--- src/rtl/multicycle_sequencer_pkg.sv ---
// Shared definitions for the multi-cycle sequencer: opcodes, ALU codes, state
// and output-field encodings, plus the per-cycle strobe bundle.
package multicycle_sequencer_pkg;

    localparam logic [5:0] GENERIC_R = 6'd0;
    localparam logic [5:0] JUMP      = 6'd2;
    localparam logic [5:0] JAL       = 6'd3;
    localparam logic [5:0] BEQ       = 6'd4;
    localparam logic [5:0] BNE       = 6'd5;
    localparam logic [5:0] ADDI      = 6'd8;
    localparam logic [5:0] ADDIU     = 6'd9;
    localparam logic [5:0] SLTI      = 6'd10;
    localparam logic [5:0] SLTIU     = 6'd11;
    localparam logic [5:0] ANDI      = 6'd12;
    localparam logic [5:0] ORI       = 6'd13;
    localparam logic [5:0] LUI       = 6'd15;
    localparam logic [5:0] LW        = 6'd35;
    localparam logic [5:0] SW        = 6'd43;

    localparam logic [3:0] ALU_AND = 4'b0000;
    localparam logic [3:0] ALU_OR  = 4'b0001;
    localparam logic [3:0] ALU_ADD = 4'b0010;
    localparam logic [3:0] ALU_SUB = 4'b0110;
    localparam logic [3:0] ALU_SLT = 4'b0111;

    localparam int unsigned TIMER_W = 8;

    typedef enum logic [2:0] {
        ST_FETCH  = 3'd0,
        ST_DECODE = 3'd1,
        ST_EXEC   = 3'd2,
        ST_MEM    = 3'd3,
        ST_WB     = 3'd4,
        ST_HALT   = 3'd5
    } state_e;

    typedef enum logic [1:0] {
        DST_RT  = 2'b00,
        DST_RD  = 2'b01,
        DST_R31 = 2'b10
    } reg_dst_e;

    typedef enum logic [1:0] {
        WB_ALU  = 2'b00,
        WB_MEM  = 2'b01,
        WB_LUI  = 2'b10,
        WB_LINK = 2'b11
    } wb_sel_e;

    typedef enum logic [1:0] {
        CLS_ADD   = 2'b00,
        CLS_SUB   = 2'b01,
        CLS_FUNCT = 2'b10,
        CLS_IOP   = 2'b11
    } alu_class_e;

    typedef struct packed {
        logic       imem_req;
        logic       ir_write;
        logic       pc_inc;
        logic       pc_jump;
        logic       pc_branch;
        logic       dmem_req;
        logic       dmem_we;
        logic       reg_write;
        reg_dst_e   reg_dst;
        logic       alu_src;
        alu_class_e alu_class;
        logic [3:0] i_op;
        wb_sel_e    wb_sel;
        logic       instr_retired;
    } strobes_t;

    function automatic logic is_known_op(input logic [5:0] op);
        case (op)
            GENERIC_R, BEQ, BNE, ADDI, ADDIU, SLTI, SLTIU,
            ANDI, ORI, LUI, LW, SW: return 1'b1;
            default:                return 1'b0;
        endcase
    endfunction

endpackage

--- src/rtl/multicycle_sequencer_mem_wait_timer.sv ---
// Memory handshake wait counter shared by FETCH and MEM; flags a timeout when
// a request has sat unacknowledged for MEM_TIMEOUT cycles.
module mem_wait_timer
    import multicycle_sequencer_pkg::*;
#(
    parameter int unsigned MEM_TIMEOUT = 15
) (
    input  logic clk,
    input  logic rst,
    input  logic req_i,
    input  logic ack_i,
    output logic timeout_o
);

    localparam logic [TIMER_W-1:0] LIMIT = TIMER_W'(MEM_TIMEOUT);

    logic [TIMER_W-1:0] cnt_q, cnt_d;

    // An ack in the limit cycle suppresses the timeout.
    assign timeout_o = req_i && !ack_i && (cnt_q == LIMIT);

    // Every exit from a waiting state is via ack or timeout, so clearing on
    // those (or on req low) also clears on any state change.
    always_comb begin
        cnt_d = cnt_q + TIMER_W'(1);
        if (!req_i || ack_i || timeout_o) begin
            cnt_d = '0;
        end
    end

    always_ff @(posedge clk or negedge rst) begin
        if (!rst) begin
            cnt_q <= '0;
        end else begin
            cnt_q <= cnt_d;
        end
    end

endmodule

--- src/rtl/multicycle_sequencer.sv ---
// Multi-cycle FETCH/DECODE/EXEC/MEM/WB sequencer for the MIPS-subset core.
// Define ILLEGAL_OP_TRAP_EN to halt on unknown opcodes instead of retiring them as NOPs.
module multicycle_sequencer
    import multicycle_sequencer_pkg::*;
#(
    parameter int unsigned MEM_TIMEOUT = 15
) (
    input  logic       clk,
    input  logic       rst,
    input  logic [5:0] opcode,
    input  logic       alu_zero,
    input  logic       imem_ack,
    input  logic       dmem_ack,
    output logic       imem_req,
    output logic       ir_write,
    output logic       pc_inc,
    output logic       pc_jump,
    output logic       pc_branch,
    output logic       dmem_req,
    output logic       dmem_we,
    output logic       reg_write,
    output logic [1:0] reg_dst,
    output logic       alu_src,
    output logic [1:0] alu_class,
    output logic [3:0] i_op,
    output logic [1:0] wb_sel,
    output logic       instr_retired,
    output logic       bus_err,
    output logic       illegal_op,
    output logic       halted,
    output logic [2:0] state
);

    state_e     state_q, state_d;
    logic [5:0] opcode_q;
    logic       bus_err_q;
    logic       set_bus_err;
    logic       wait_req, wait_ack, timeout;
    strobes_t   str, str_o;
`ifdef ILLEGAL_OP_TRAP_EN
    logic       illegal_q;
    logic       set_illegal;
`endif

    assign wait_req = (state_q == ST_FETCH) || (state_q == ST_MEM);
    assign wait_ack = (state_q == ST_FETCH) ? imem_ack : dmem_ack;

    mem_wait_timer #(
        .MEM_TIMEOUT(MEM_TIMEOUT)
    ) u_wait_timer (
        .clk      (clk),
        .rst      (rst),
        .req_i    (wait_req),
        .ack_i    (wait_ack),
        .timeout_o(timeout)
    );

    always_comb begin
        state_d     = state_q;
        str         = '0;
        set_bus_err = 1'b0;
`ifdef ILLEGAL_OP_TRAP_EN
        set_illegal = 1'b0;
`endif
        case (state_q)
            ST_FETCH: begin
                str.imem_req = 1'b1;
                if (imem_ack) begin
                    str.ir_write = 1'b1;
                    str.pc_inc   = 1'b1;
                    state_d      = ST_DECODE;
                end else if (timeout) begin
                    set_bus_err = 1'b1;
                    state_d     = ST_HALT;
                end
            end
            ST_DECODE: begin
                // The opcode is not registered yet, so DECODE looks at the live IR field.
                case (opcode)
                    JUMP: begin
                        str.pc_jump       = 1'b1;
                        str.instr_retired = 1'b1;
                        state_d           = ST_FETCH;
                    end
                    JAL: begin
                        str.pc_jump = 1'b1;
                        state_d     = ST_WB;
                    end
                    default: begin
                        if (is_known_op(opcode)) begin
                            state_d = ST_EXEC;
                        end else begin
`ifdef ILLEGAL_OP_TRAP_EN
                            set_illegal = 1'b1;
                            state_d     = ST_HALT;
`else
                            str.instr_retired = 1'b1;
                            state_d           = ST_FETCH;
`endif
                        end
                    end
                endcase
            end
            ST_EXEC: begin
                state_d = ST_WB;
                case (opcode_q)
                    GENERIC_R: str.alu_class = CLS_FUNCT;
                    LW, SW: begin
                        str.alu_class = CLS_ADD;
                        str.alu_src   = 1'b1;
                        state_d       = ST_MEM;
                    end
                    BEQ, BNE: begin
                        str.alu_class     = CLS_SUB;
                        str.pc_branch     = (opcode_q == BEQ) ? alu_zero : !alu_zero;
                        str.instr_retired = 1'b1;
                        state_d           = ST_FETCH;
                    end
                    ADDI, ADDIU, SLTI, SLTIU, ANDI, ORI: begin
                        str.alu_class = CLS_IOP;
                        str.alu_src   = 1'b1;
                        case (opcode_q)
                            SLTI, SLTIU: str.i_op = ALU_SLT;
                            ANDI:        str.i_op = ALU_AND;
                            ORI:         str.i_op = ALU_OR;
                            default:     str.i_op = ALU_ADD;
                        endcase
                    end
                    LUI: begin
                        str.alu_class = CLS_ADD;
                        str.alu_src   = 1'b1;
                    end
                    default: state_d = ST_FETCH;
                endcase
            end
            ST_MEM: begin
                str.dmem_req = 1'b1;
                str.dmem_we  = (opcode_q == SW);
                if (dmem_ack) begin
                    if (opcode_q == SW) begin
                        str.instr_retired = 1'b1;
                        state_d           = ST_FETCH;
                    end else begin
                        state_d = ST_WB;
                    end
                end else if (timeout) begin
                    set_bus_err = 1'b1;
                    state_d     = ST_HALT;
                end
            end
            ST_WB: begin
                str.reg_write     = 1'b1;
                str.instr_retired = 1'b1;
                state_d           = ST_FETCH;
                case (opcode_q)
                    GENERIC_R: str.reg_dst = DST_RD;
                    LW:        str.wb_sel  = WB_MEM;
                    LUI:       str.wb_sel  = WB_LUI;
                    JAL: begin
                        str.reg_dst = DST_R31;
                        str.wb_sel  = WB_LINK;
                    end
                    default: begin
                        str.reg_dst = DST_RT;
                        str.wb_sel  = WB_ALU;
                    end
                endcase
            end
            ST_HALT: state_d = ST_HALT;
            default: state_d = ST_FETCH;
        endcase
    end

    always_ff @(posedge clk or negedge rst) begin
        if (!rst) begin
            state_q   <= ST_FETCH;
            opcode_q  <= '0;
            bus_err_q <= 1'b0;
`ifdef ILLEGAL_OP_TRAP_EN
            illegal_q <= 1'b0;
`endif
        end else begin
            state_q <= state_d;
            if (state_q == ST_DECODE) begin
                opcode_q <= opcode;
            end
            if (set_bus_err) begin
                bus_err_q <= 1'b1;
            end
`ifdef ILLEGAL_OP_TRAP_EN
            if (set_illegal) begin
                illegal_q <= 1'b1;
            end
`endif
        end
    end

    // Reset drives FETCH, which would otherwise raise imem_req while rst is low.
    assign str_o = rst ? str : '0;

    assign imem_req      = str_o.imem_req;
    assign ir_write      = str_o.ir_write;
    assign pc_inc        = str_o.pc_inc;
    assign pc_jump       = str_o.pc_jump;
    assign pc_branch     = str_o.pc_branch;
    assign dmem_req      = str_o.dmem_req;
    assign dmem_we       = str_o.dmem_we;
    assign reg_write     = str_o.reg_write;
    assign reg_dst       = str_o.reg_dst;
    assign alu_src       = str_o.alu_src;
    assign alu_class     = str_o.alu_class;
    assign i_op          = str_o.i_op;
    assign wb_sel        = str_o.wb_sel;
    assign instr_retired = str_o.instr_retired;
    assign bus_err       = bus_err_q;
`ifdef ILLEGAL_OP_TRAP_EN
    assign illegal_op    = illegal_q;
`else
    assign illegal_op    = 1'b0;
`endif
    assign halted        = (state_q == ST_HALT);
    assign state         = state_q;

endmodule

--- config.mk ---
export PLATFORM = asap7
export DESIGN_NAME = multicycle_sequencer
export DESIGN_NICKNAME = d
export VERILOG_FILES = /design/src/rtl/multicycle_sequencer_pkg.sv /design/src/rtl/multicycle_sequencer_mem_wait_timer.sv /design/src/rtl/multicycle_sequencer.sv
export SDC_FILE = /design/constraint.sdc
export NUM_CORES = 1
export LEC_CHECK = 0
export BUFFER_PORTS_ARGS = -buffer_cell BUFx3_ASAP7_75t_R
export CAP_MARGIN = 20
export CORE_UTILIZATION = 40
export CORNER = WC
export DETAILED_ROUTE_END_ITERATION = 12
export PLACE_DENSITY_LB_ADDON = 0.08
export SYNTH_ARGS = -nofsm -noshare
export SYNTH_HDL_FRONTEND = slang
export SYNTH_SLANG_ARGS = --single-unit
--- constraint.sdc ---
# times in ps, capacitances in fF
create_clock -name clk -period 1205 [get_ports clk]
set_input_delay 120.5 -clock clk [delete_from_list [all_inputs] [get_ports clk]]
set_output_delay 120.5 -clock clk [all_outputs]
set_load 2 [all_outputs]
==> results of run 1 <==
## routing by layer
layer  part of all wire, %  global-route usage (%)
M3                      47                    11.9
M6                       0                       0
M7                       0                       0
M5                     2.5                    1.70
M4                     9.4                    2.31
M2                      41                    14.8
## stage by stage
step	utilization (%)	instances	hold slack (ps)	instance area [um2]	setup WS, ps
finish	51.6	252	50.7	23.9	613
global route	51.6	252	52.2	23.9	600
CTS	51.6	252	51.8	23.9	613
detailed placement	50.7	248	107	23.5	699
global placement	50.7	248	106	23.5	702
floorplan	-	176	92.3	20.0	763
## state kept, by name, indices dropped and copies added (netlist names)
name and count:
bus_err 1, u_wait_timer.cnt_q 8, opcode_q 6, state 3
## synthesized netlist by cell type
library cell  count
AOI221x1          1
OA21x2            8
XOR2x2            2
OR2x4             1
XNOR2x2           1
AND5x1            3
OR2x2             4
DFFASRHQNx1      18
OA211x2           2
OR5x1             1
NOR2x1            3
TIEHIx1           1
AND2x2           16
AND3x1           18
INVx2             2
AO32x1            1
AO221x1           1
BUFx2             8
OAI21x1           1
NAND2x1           9
OR4x1             1
AND4x1           15
OR3x1             6
AND2x4            1
BUFx3             4
OR4x2             1
AO22x1            1
AO21x1           10
INVx1            17
TIELOx1           1
## worst max-delay path by stage
| stage | from | end | slack (ps) |
|---|---|---|---|
| detailed placement | rst | reg_dst[1] | 699 |
| finish | state[0]$_DFF_PN0_ | instr_retired | 613 |
| CTS | state[0]$_DFF_PN0_ | instr_retired | 613 |
| floorplan | opcode_q[1]$_DFFE_PN0P_ | instr_retired | 763 |
| global placement | opcode_q[2]$_DFFE_PN0P_ | instr_retired | 702 |
| global route | state[0]$_DFF_PN0_ | instr_retired | 600 |
## kinds of logic (layout without fill, tap and decap cells)
family / Yosys count / count (layout) / share of synthesized area (%)
AND/OR/NAND/NOR: 79 / 79 / 38.4
buffers and inverters: 31 / 57 / 9.34
AO/OA/AOI/OAI: 25 / 25 / 13.7
flip-flops: 18 / 18 / 35.5
XOR/XNOR: 3 / 3 / 2.51
other: 2 / 20 / 0.456
## power by group through the flow
stage,Combinational (mW),Sequential (mW),Clock (mW)
global route,0.0261,0.0215,0.00904
global placement,0.0246,0.0213,0
floorplan,0.0239,0.0182,0
finish,0.0248,0.0211,0.00854
CTS,0.0248,0.0210,0.00879
detailed placement,0.0247,0.0214,0
## critical path, stage by stage, from the launching register on
cell         delay (ps)
DFFASRHQNx1         147
INVx1                59
AND3x1               59
AND3x1               44
OR3x1                30
OA21x2               34
BUFx3                28
## cell type report
class	count	area, um2	area share [%]
clock buffer	4	0.394	1.65
inverter	19	0.860	3.60
multi-input combinational	107	10.5	44.0
sequential	18	6.82	28.6
tap	50	1.46	6.11
tie	20	0.875	3.66
timing repair buffer	34	2.97	12.5
==> impl_metrics.tcl, run 1 <==
set metrics [dict create \
    core_um2 46.3 \
    clkLatencyLatePin_ps 68 \
    synth_cells 158 \
    status "finished, final reports clean" \
    clock_sinks 18 \
    avgSynthCellArea_um2 0.122 \
    ys_types 30 \
    synth_area_leaders "DFFASRHQNx1 (36%), AND3x1 (8.2%), AND4x1 (8.0%), AND2x2 (7.3%), AO21x1 (4.6%)" \
    startpoint_type "register" \
    synth_top_cell_by_area "DFFASRHQNx1" \
    hpwlAfterDp_um 321 \
    worstSetupPathType "reg -> out" \
    end_kind "output port" \
    io_pins 37 \
    drtIter0Drc 26 \
    worstMarginPinSlew_ps 131 \
    grt_pass1_wl_um 645 \
    wl_m3_um 189 \
    post-cts-setup-buffer-count 0 \
    die_x_um 8.93 \
    max_freq_ghz 1.69 \
    setup_viol_count_final 0 \
    cts_max_path_buffers 2 \
    post_drt_via_cell_ratio 6.24 \
    hold_viol_final 0 \
    avgRoutedWirePerCell_um 1.60 \
    dieArea_um2 79.7 \
    cp.required_ps 1085 \
    setup_tns_ps 0 \
    final_cell_mix "BUFx3 (34), AND3x1 (18), DFFASRHQNx1 (18), TIEHIx1 (18), INVx1 (17)" \
    synth_top_area_share_pct 35.5 \
    reg2reg_from "u_wait_timer.cnt_q[0]$_DFF_PN0_" \
    ys_ff_latch 18 \
    cts_tree "built" \
    r2r-end "u_wait_timer.cnt_q[7]$_DFF_PN0_" \
    fin_crit_sh_pct 49.1 \
    p_leak_nw 296 \
    cap_violations 0 \
    ctsHoldBuffers 0 \
    ant_nets 0 \
    cts-root-buf "BUFx2" \
    hold_class "in -> async" \
    path_max_fanout 11 \
    rr_worst_depth 5 \
    cts_buffers 3 \
    num_rows 25 \
    grt_max_degree 26 \
    clock_skew_ps 7.72 \
    fin_nets 214 \
    num-fill-cells 256 \
    grt_pass1_vias 1370 \
    relSlewSlack_pct 59.0 \
    comb_power_share_pct 45.5 \
    port_buffers 34 \
    wl_m2_um 165 \
    p_int_uw 31.7 \
    insertedDiodeCount 0 \
    switching_power_uw 22.4 \
    vias 1572 \
    grt-ovfl-total 0 \
    reg2reg_setup_slack_ps 778 \
    arrival_ps 472 \
    drc_errors 0 \
    p_sw_share_pct 41.2 \
    grt_util_all_layers_pct 6.29 \
    drive_above_1_share_pct 37.6 \
    initial_core_util_pct 41.5 \
    area_delta_synth_final_pct 24.4 \
    min_period_ps 592 \
    fp.dieH_um 8.93 \
    synth_warnings 1 \
    dr_wl_m4_um 38 \
    cellPowerDensity_mw_per_mm2 2280 \
    wl_um 403 \
    ys_seq_area_share_pct 35.5 \
    gp_congestion 0.494 \
    peakVddDrop_uv 499 \
    p_seq_share_pct 38.8 \
    post_cts_resized 0 \
    drtPass1Iterations 2 \
    slew_violations 0 \
    syn-cell-area_um2 19.2 \
    pwr-share-clk_pct 15.7 \
    final_common_cell "BUFx3" \
    rsz0062_at_grt "false" \
    clk_pin_slew_ps 52 \
    finalPower_uw 54.4 \
    cts-htree-levels 1 \
]
Note: power is estimated with default switching activity, not from simulation.
==> run 2, diff against run 1 <==
==> constraint.sdc (replaced) <==
# times in ps, capacitances in fF
create_clock -name clk -period 620 [get_ports clk]
set_input_delay 62 -clock clk [delete_from_list [all_inputs] [get_ports clk]]
set_output_delay 62 -clock clk [all_outputs]
set_load 2 [all_outputs]
==> impl_metrics.tcl, run 2 (synthesis results as in run 1) <==
set metrics [dict create \
    path_max_fanout 9 \
    worstSetupPathType "reg -> out" \
    avgRoutedWirePerCell_um 1.58 \
    clock_sinks 18 \
    max_freq_ghz 1.91 \
    port_buffers 34 \
    p_seq_share_pct 38.4 \
    arrival_ps 461 \
    cts-root-buf "BUFx2" \
    drive_above_1_share_pct 37.9 \
    min_period_ps 523 \
    relSlewSlack_pct 59.8 \
    p_leak_nw 297 \
    fin_crit_sh_pct 84.4 \
    final_common_cell "BUFx3" \
    io_pins 37 \
    grt_util_all_layers_pct 6.34 \
    worstMarginPinSlew_ps 129 \
    die_x_um 8.93 \
    fin_nets 215 \
    drtIter0Drc 39 \
    switching_power_uw 43.6 \
    wl_m2_um 165 \
    final_cell_mix "BUFx3 (34), AND3x1 (18), DFFASRHQNx1 (18), TIEHIx1 (18), INVx1 (17)" \
    ant_nets 0 \
    num-fill-cells 274 \
    status "finished, final reports clean" \
    hold_class "in -> async" \
    cap_violations 0 \
    grt_pass1_vias 1392 \
    wl_m3_um 170 \
    pwr-share-clk_pct 15.9 \
    clkLatencyLatePin_ps 68 \
    core_um2 46.3 \
    drc_errors 0 \
    post_cts_resized 0 \
    hold_viol_final 0 \
    p_int_uw 61.7 \
    grt_max_degree 26 \
    slew_violations 0 \
    dieArea_um2 79.7 \
    cts-htree-levels 1 \
    cellPowerDensity_mw_per_mm2 4410 \
    initial_core_util_pct 41.5 \
    grt-ovfl-total 0 \
    hpwlAfterDp_um 312 \
    p_sw_share_pct 41.3 \
    setup_tns_ps 0 \
    num_rows 25 \
    multiInputGateArea_um2 10.5 \
    register_area_um2 6.82 \
    utilization_pct 51.7 \
    top_layer_used "M5" \
    cts_buffers 3 \
    clk_pin_slew_ps 51 \
    grt_pass1_wl_um 642 \
    cts_max_path_buffers 2 \
    cts_tree "built" \
    insertedDiodeCount 0 \
    post_drt_via_cell_ratio 6.20 \
    setup_viol_count_final 0 \
    peakVddDrop_uv 1070 \
    drtPass1Iterations 2 \
    vias 1568 \
    reg2reg_setup_slack_ps 193 \
    rsz0062_at_grt "false" \
    top_register "u_wait_timer.cnt_q" \
    startpoint_type "register" \
    post-cts-setup-buffer-count 0 \
    comb_power_share_pct 45.6 \
    end_kind "output port" \
    gp_congestion 0.517 \
    fp.dieH_um 8.93 \
    cp.required_ps 558 \
    wl_um 401 \
    clock_skew_ps 5.67 \
    dr_wl_m4_um 49 \
    area_delta_synth_final_pct 24.8 \
    largest_register_ffs 8 \
]
[run 2: cell count changes in the layout (fill, tap and decap cells not counted), sizes merged]
cell,before,now
BUF,38,39
[run 2: power groups by stage]
stage / registers [mW] / clock network [mW] / logic [mW]
4_1_cts: 0.0405 / 0.0171 / 0.0481
6_report: 0.0406 / 0.0168 / 0.0482
3_3_place_gp: 0.0411 / 0 / 0.0481
3_5_place_dp: 0.0412 / 0 / 0.0479
2_1_floorplan: 0.0353 / 0 / 0.0464
5_1_grt: 0.0414 / 0.0179 / 0.0507
[run 2: worst paths after layout]
kind	from	end	cells after the start
max in group asynchronous	rst	u_wait_timer.cnt_q[6]$_DFF_PN0_	2
max reg2reg	u_wait_timer.cnt_q[1]$_DFF_PN0_	u_wait_timer.cnt_q[7]$_DFF_PN0_	5
min	rst	state[0]$_DFF_PN0_	2
min reg2reg	bus_err$_DFFE_PN0P_	bus_err$_DFFE_PN0P_	2
min in group clk	opcode[4]	opcode_q[4]$_DFFE_PN0P_	2
max	opcode_q[1]$_DFFE_PN0P_	instr_retired	6
[run 2: routing by layer]
| layer | track usage, % | vias to the layer above |
|---|---|---|
| M7 | 0 | - |
| M5 | 2.47 | 0 |
| M2 | 15.4 | 828 |
| M3 | 10.9 | 107 |
| M6 | 0 | 0 |
| M1 | - | 614 |
| M4 | 2.52 | 19 |
[run 2: timing repair]
| action | in CTS | in global routing |
|---|---|---|
| setup endpoints to repair | 0 | 0 |
| endpoints found under the hold margin | 18 | 0 |
| hold buffers | 1 | 0 |
[run 2: critical path, stage by stage (launching register included)]
cell and delay [ps]:
DFFASRHQNx1 140, NOR2x1 50, AND5x1 73, AND3x1 40
OR3x1 26, OA21x2 33, BUFx3 29
[run 2: cell type report]
cell class | instances | area share, %
timing repair buffer | 35 | 12.7
tap | 50 | 6.09
multi-input combinational | 107 | 43.8
sequential | 18 | 28.5
tie | 20 | 3.65
inverter | 19 | 3.59
clock buffer | 4 | 1.64
[run 2: through the flow]
| stage | cell area [um2] | worst slack [ps] | hold WS [ps] | instances | power (mW) |
|---|---|---|---|---|---|
| 2_1_floorplan | 20.0 | 210 | 33.8 | 176 | 0.0816 |
| 3_3_place_gp | 23.5 | 183 | 79.6 | 248 | 0.0892 |
| 3_5_place_dp | 23.5 | 186 | 80.4 | 248 | 0.0891 |
| 4_1_cts | 24.0 | 98.9 | 16.4 | 253 | 0.106 |
| 5_1_grt | 24.0 | 80.4 | 16.2 | 253 | 0.110 |
| 6_report | 24.0 | 96.7 | 15.4 | 253 | 0.106 |
==> run 3, diff against run 2 <==
==> constraint.sdc (replaced) <==
# times in ps, capacitances in fF
create_clock -name clk -period 510 [get_ports clk]
set_input_delay 51 -clock clk [delete_from_list [all_inputs] [get_ports clk]]
set_output_delay 51 -clock clk [all_outputs]
set_load 2 [all_outputs]
==> impl_metrics.tcl, run 3 (synthesis results as in run 1) <==
set metrics [dict create \
    fin_crit_sh_pct 96.7 \
    setup_ws_ps 16.6 \
    cap_violations 0 \
    core_um2 46.3 \
    cts-root-buf "BUFx2" \
    die_x_um 8.93 \
    clock_skew_ps 6.00 \
    fin_nets 225 \
    final_common_cell "BUFx3" \
    hold_viol_final 0 \
    setup_tns_ps 0 \
    grt_pass1_vias 1481 \
    rsz0062_at_grt "false" \
    area_delta_synth_final_pct 29.0 \
    grt-ovfl-total 0 \
    fp.dieH_um 8.93 \
    drtPass1Iterations 2 \
    insertedDiodeCount 0 \
    grt_pass1_wl_um 663 \
    gp_congestion 0.520 \
    drive_above_1_share_pct 40.8 \
    vias 1598 \
    cts_max_path_buffers 2 \
    hold_class "in -> async" \
    dieArea_um2 79.7 \
    p_leak_nw 313 \
    avgRoutedWirePerCell_um 1.57 \
    peakVddDrop_uv 986 \
    largest_register_ffs 8 \
    critical_path.max_stage_delay_ps 123 \
    num_rows 25 \
    pre_cts_ws_ps 90.1 \
    ant_nets 0 \
    startpoint_type "register" \
    cts_buffers 3 \
    io_pins 37 \
    hpwlAfterDp_um 331 \
    end_kind "output port" \
    worstSetupPathType "reg -> out" \
    crit_path_top_delay_cell "DFFASRHQNx1" \
    critPathBufInv 1 \
    clk_pin_slew_ps 49 \
    final_cell_mix "BUFx3 (35), AND3x1 (18), DFFASRHQNx1 (18), TIEHIx1 (18), INVx1 (17)" \
    path_max_fanout 7 \
    cts-htree-levels 1 \
    arrival_ps 442 \
    cellPowerDensity_mw_per_mm2 5380 \
    cp.required_ps 459 \
    crit_path_frequent_cell "AND4x1" \
    grt_max_degree 26 \
    cts_tree "built" \
    relSlewSlack_pct 63.4 \
    slew_violations 0 \
    post_drt_via_cell_ratio 6.08 \
    clkLatencyLatePin_ps 67 \
    drtIter0Drc 22 \
    min_period_ps 493 \
    drc_errors 0 \
    max_freq_ghz 2.03 \
    post_cts_resized 0 \
    top_register "u_wait_timer.cnt_q" \
    status "finished, final reports clean" \
    grt_util_all_layers_pct 6.51 \
    clock_sinks 18 \
    wl_um 412 \
    port_buffers 34 \
    worstMarginPinSlew_ps 117 \
    initial_core_util_pct 41.5 \
    setup_viol_count_final 0 \
    crit_chain "AND2x2 > AND4x1 > AND4x1 > OR3x1 > OA21x2 > BUFx3" \
    cp_top_family "simple AND/OR/NAND/NOR gates" \
]
run 3: area by class of cell:
type                            instances  area (um2)
Timing Repair Buffer                   45        3.86
Tie cell                               20       0.875
Inverter                               19       0.860
Tap cell                               50        1.46
Fill cell                             284        21.5
Sequential cell                        18        6.82
Clock buffer                            4       0.394
Multi-Input combinational cell        107        10.5
run 3: path summary, 6_finish.rpt:
kind / endpoint / from / cells past startpoint / slack (ps)
setup / recovery: instr_retired / opcode_q[4]$_DFFE_PN0P_ / 6 / 17
max in group asynchronous: u_wait_timer.cnt_q[2]$_DFF_PN0_ / rst / 2 / 468
setup reg to reg: u_wait_timer.cnt_q[7]$_DFF_PN0_ / u_wait_timer.cnt_q[0]$_DFF_PN0_ / 5 / 86
min in group clk: opcode_q[4]$_DFFE_PN0P_ / opcode[4] / 2 / 11
hold reg to reg: bus_err$_DFFE_PN0P_ / bus_err$_DFFE_PN0P_ / 2 / 105
hold / removal: state[0]$_DFF_PN0_ / rst / 2 / 6
run 3: routing by layer:
| metal | wire length (um) | GRT usage (%) |
|---|---|---|
| M2 | 166 | 14.9 |
| M3 | 192 | 12.4 |
| M4 | 41 | 2.52 |
| M5 | 11 | 2.03 |
| M6 | 0 | 0 |
| M7 | 0 | 0 |
run 3: worst reg2reg max path, stage delays in order, from the launching register on:
cell	delay, ps
DFFASRHQNx1	131
OR4x2	92
OR3x1	60
OR2x2	44
XOR2x2	51
AND2x4	26
run 3: power by group:
group	switching [mW]	total (mW)	internal [mW]	leakage [nW]
logic	0.0360	0.0703	0.0340	270
clock network	0.0101	0.0200	0.00988	6.13
registers	0.00768	0.0430	0.0353	37.6
total	0.0539	0.133	0.0792	313
run 3: per-stage QoR:
| step | util (%) | hold WS (ps) | power (mW) | instance area [um2] | cells |
|---|---|---|---|---|---|
| after floorplan | - | 22.8 | 0.0992 | 20.0 | 176 |
| after global placement | 51.5 | 69.9 | 0.111 | 23.9 | 253 |
| after detailed placement | 51.5 | 70.8 | 0.112 | 23.9 | 253 |
| after CTS | 52.5 | 6.56 | 0.132 | 24.3 | 258 |
| after global routing | 53.5 | 5.14 | 0.139 | 24.8 | 263 |
| final | 53.5 | 6.13 | 0.133 | 24.8 | 263 |
run 3: what timing repair did:
action,CTS,global route
endpoints found under the setup margin,0,3
hold endpoints to repair,18,0
hold buffers,1,0
setup buffers,0,5
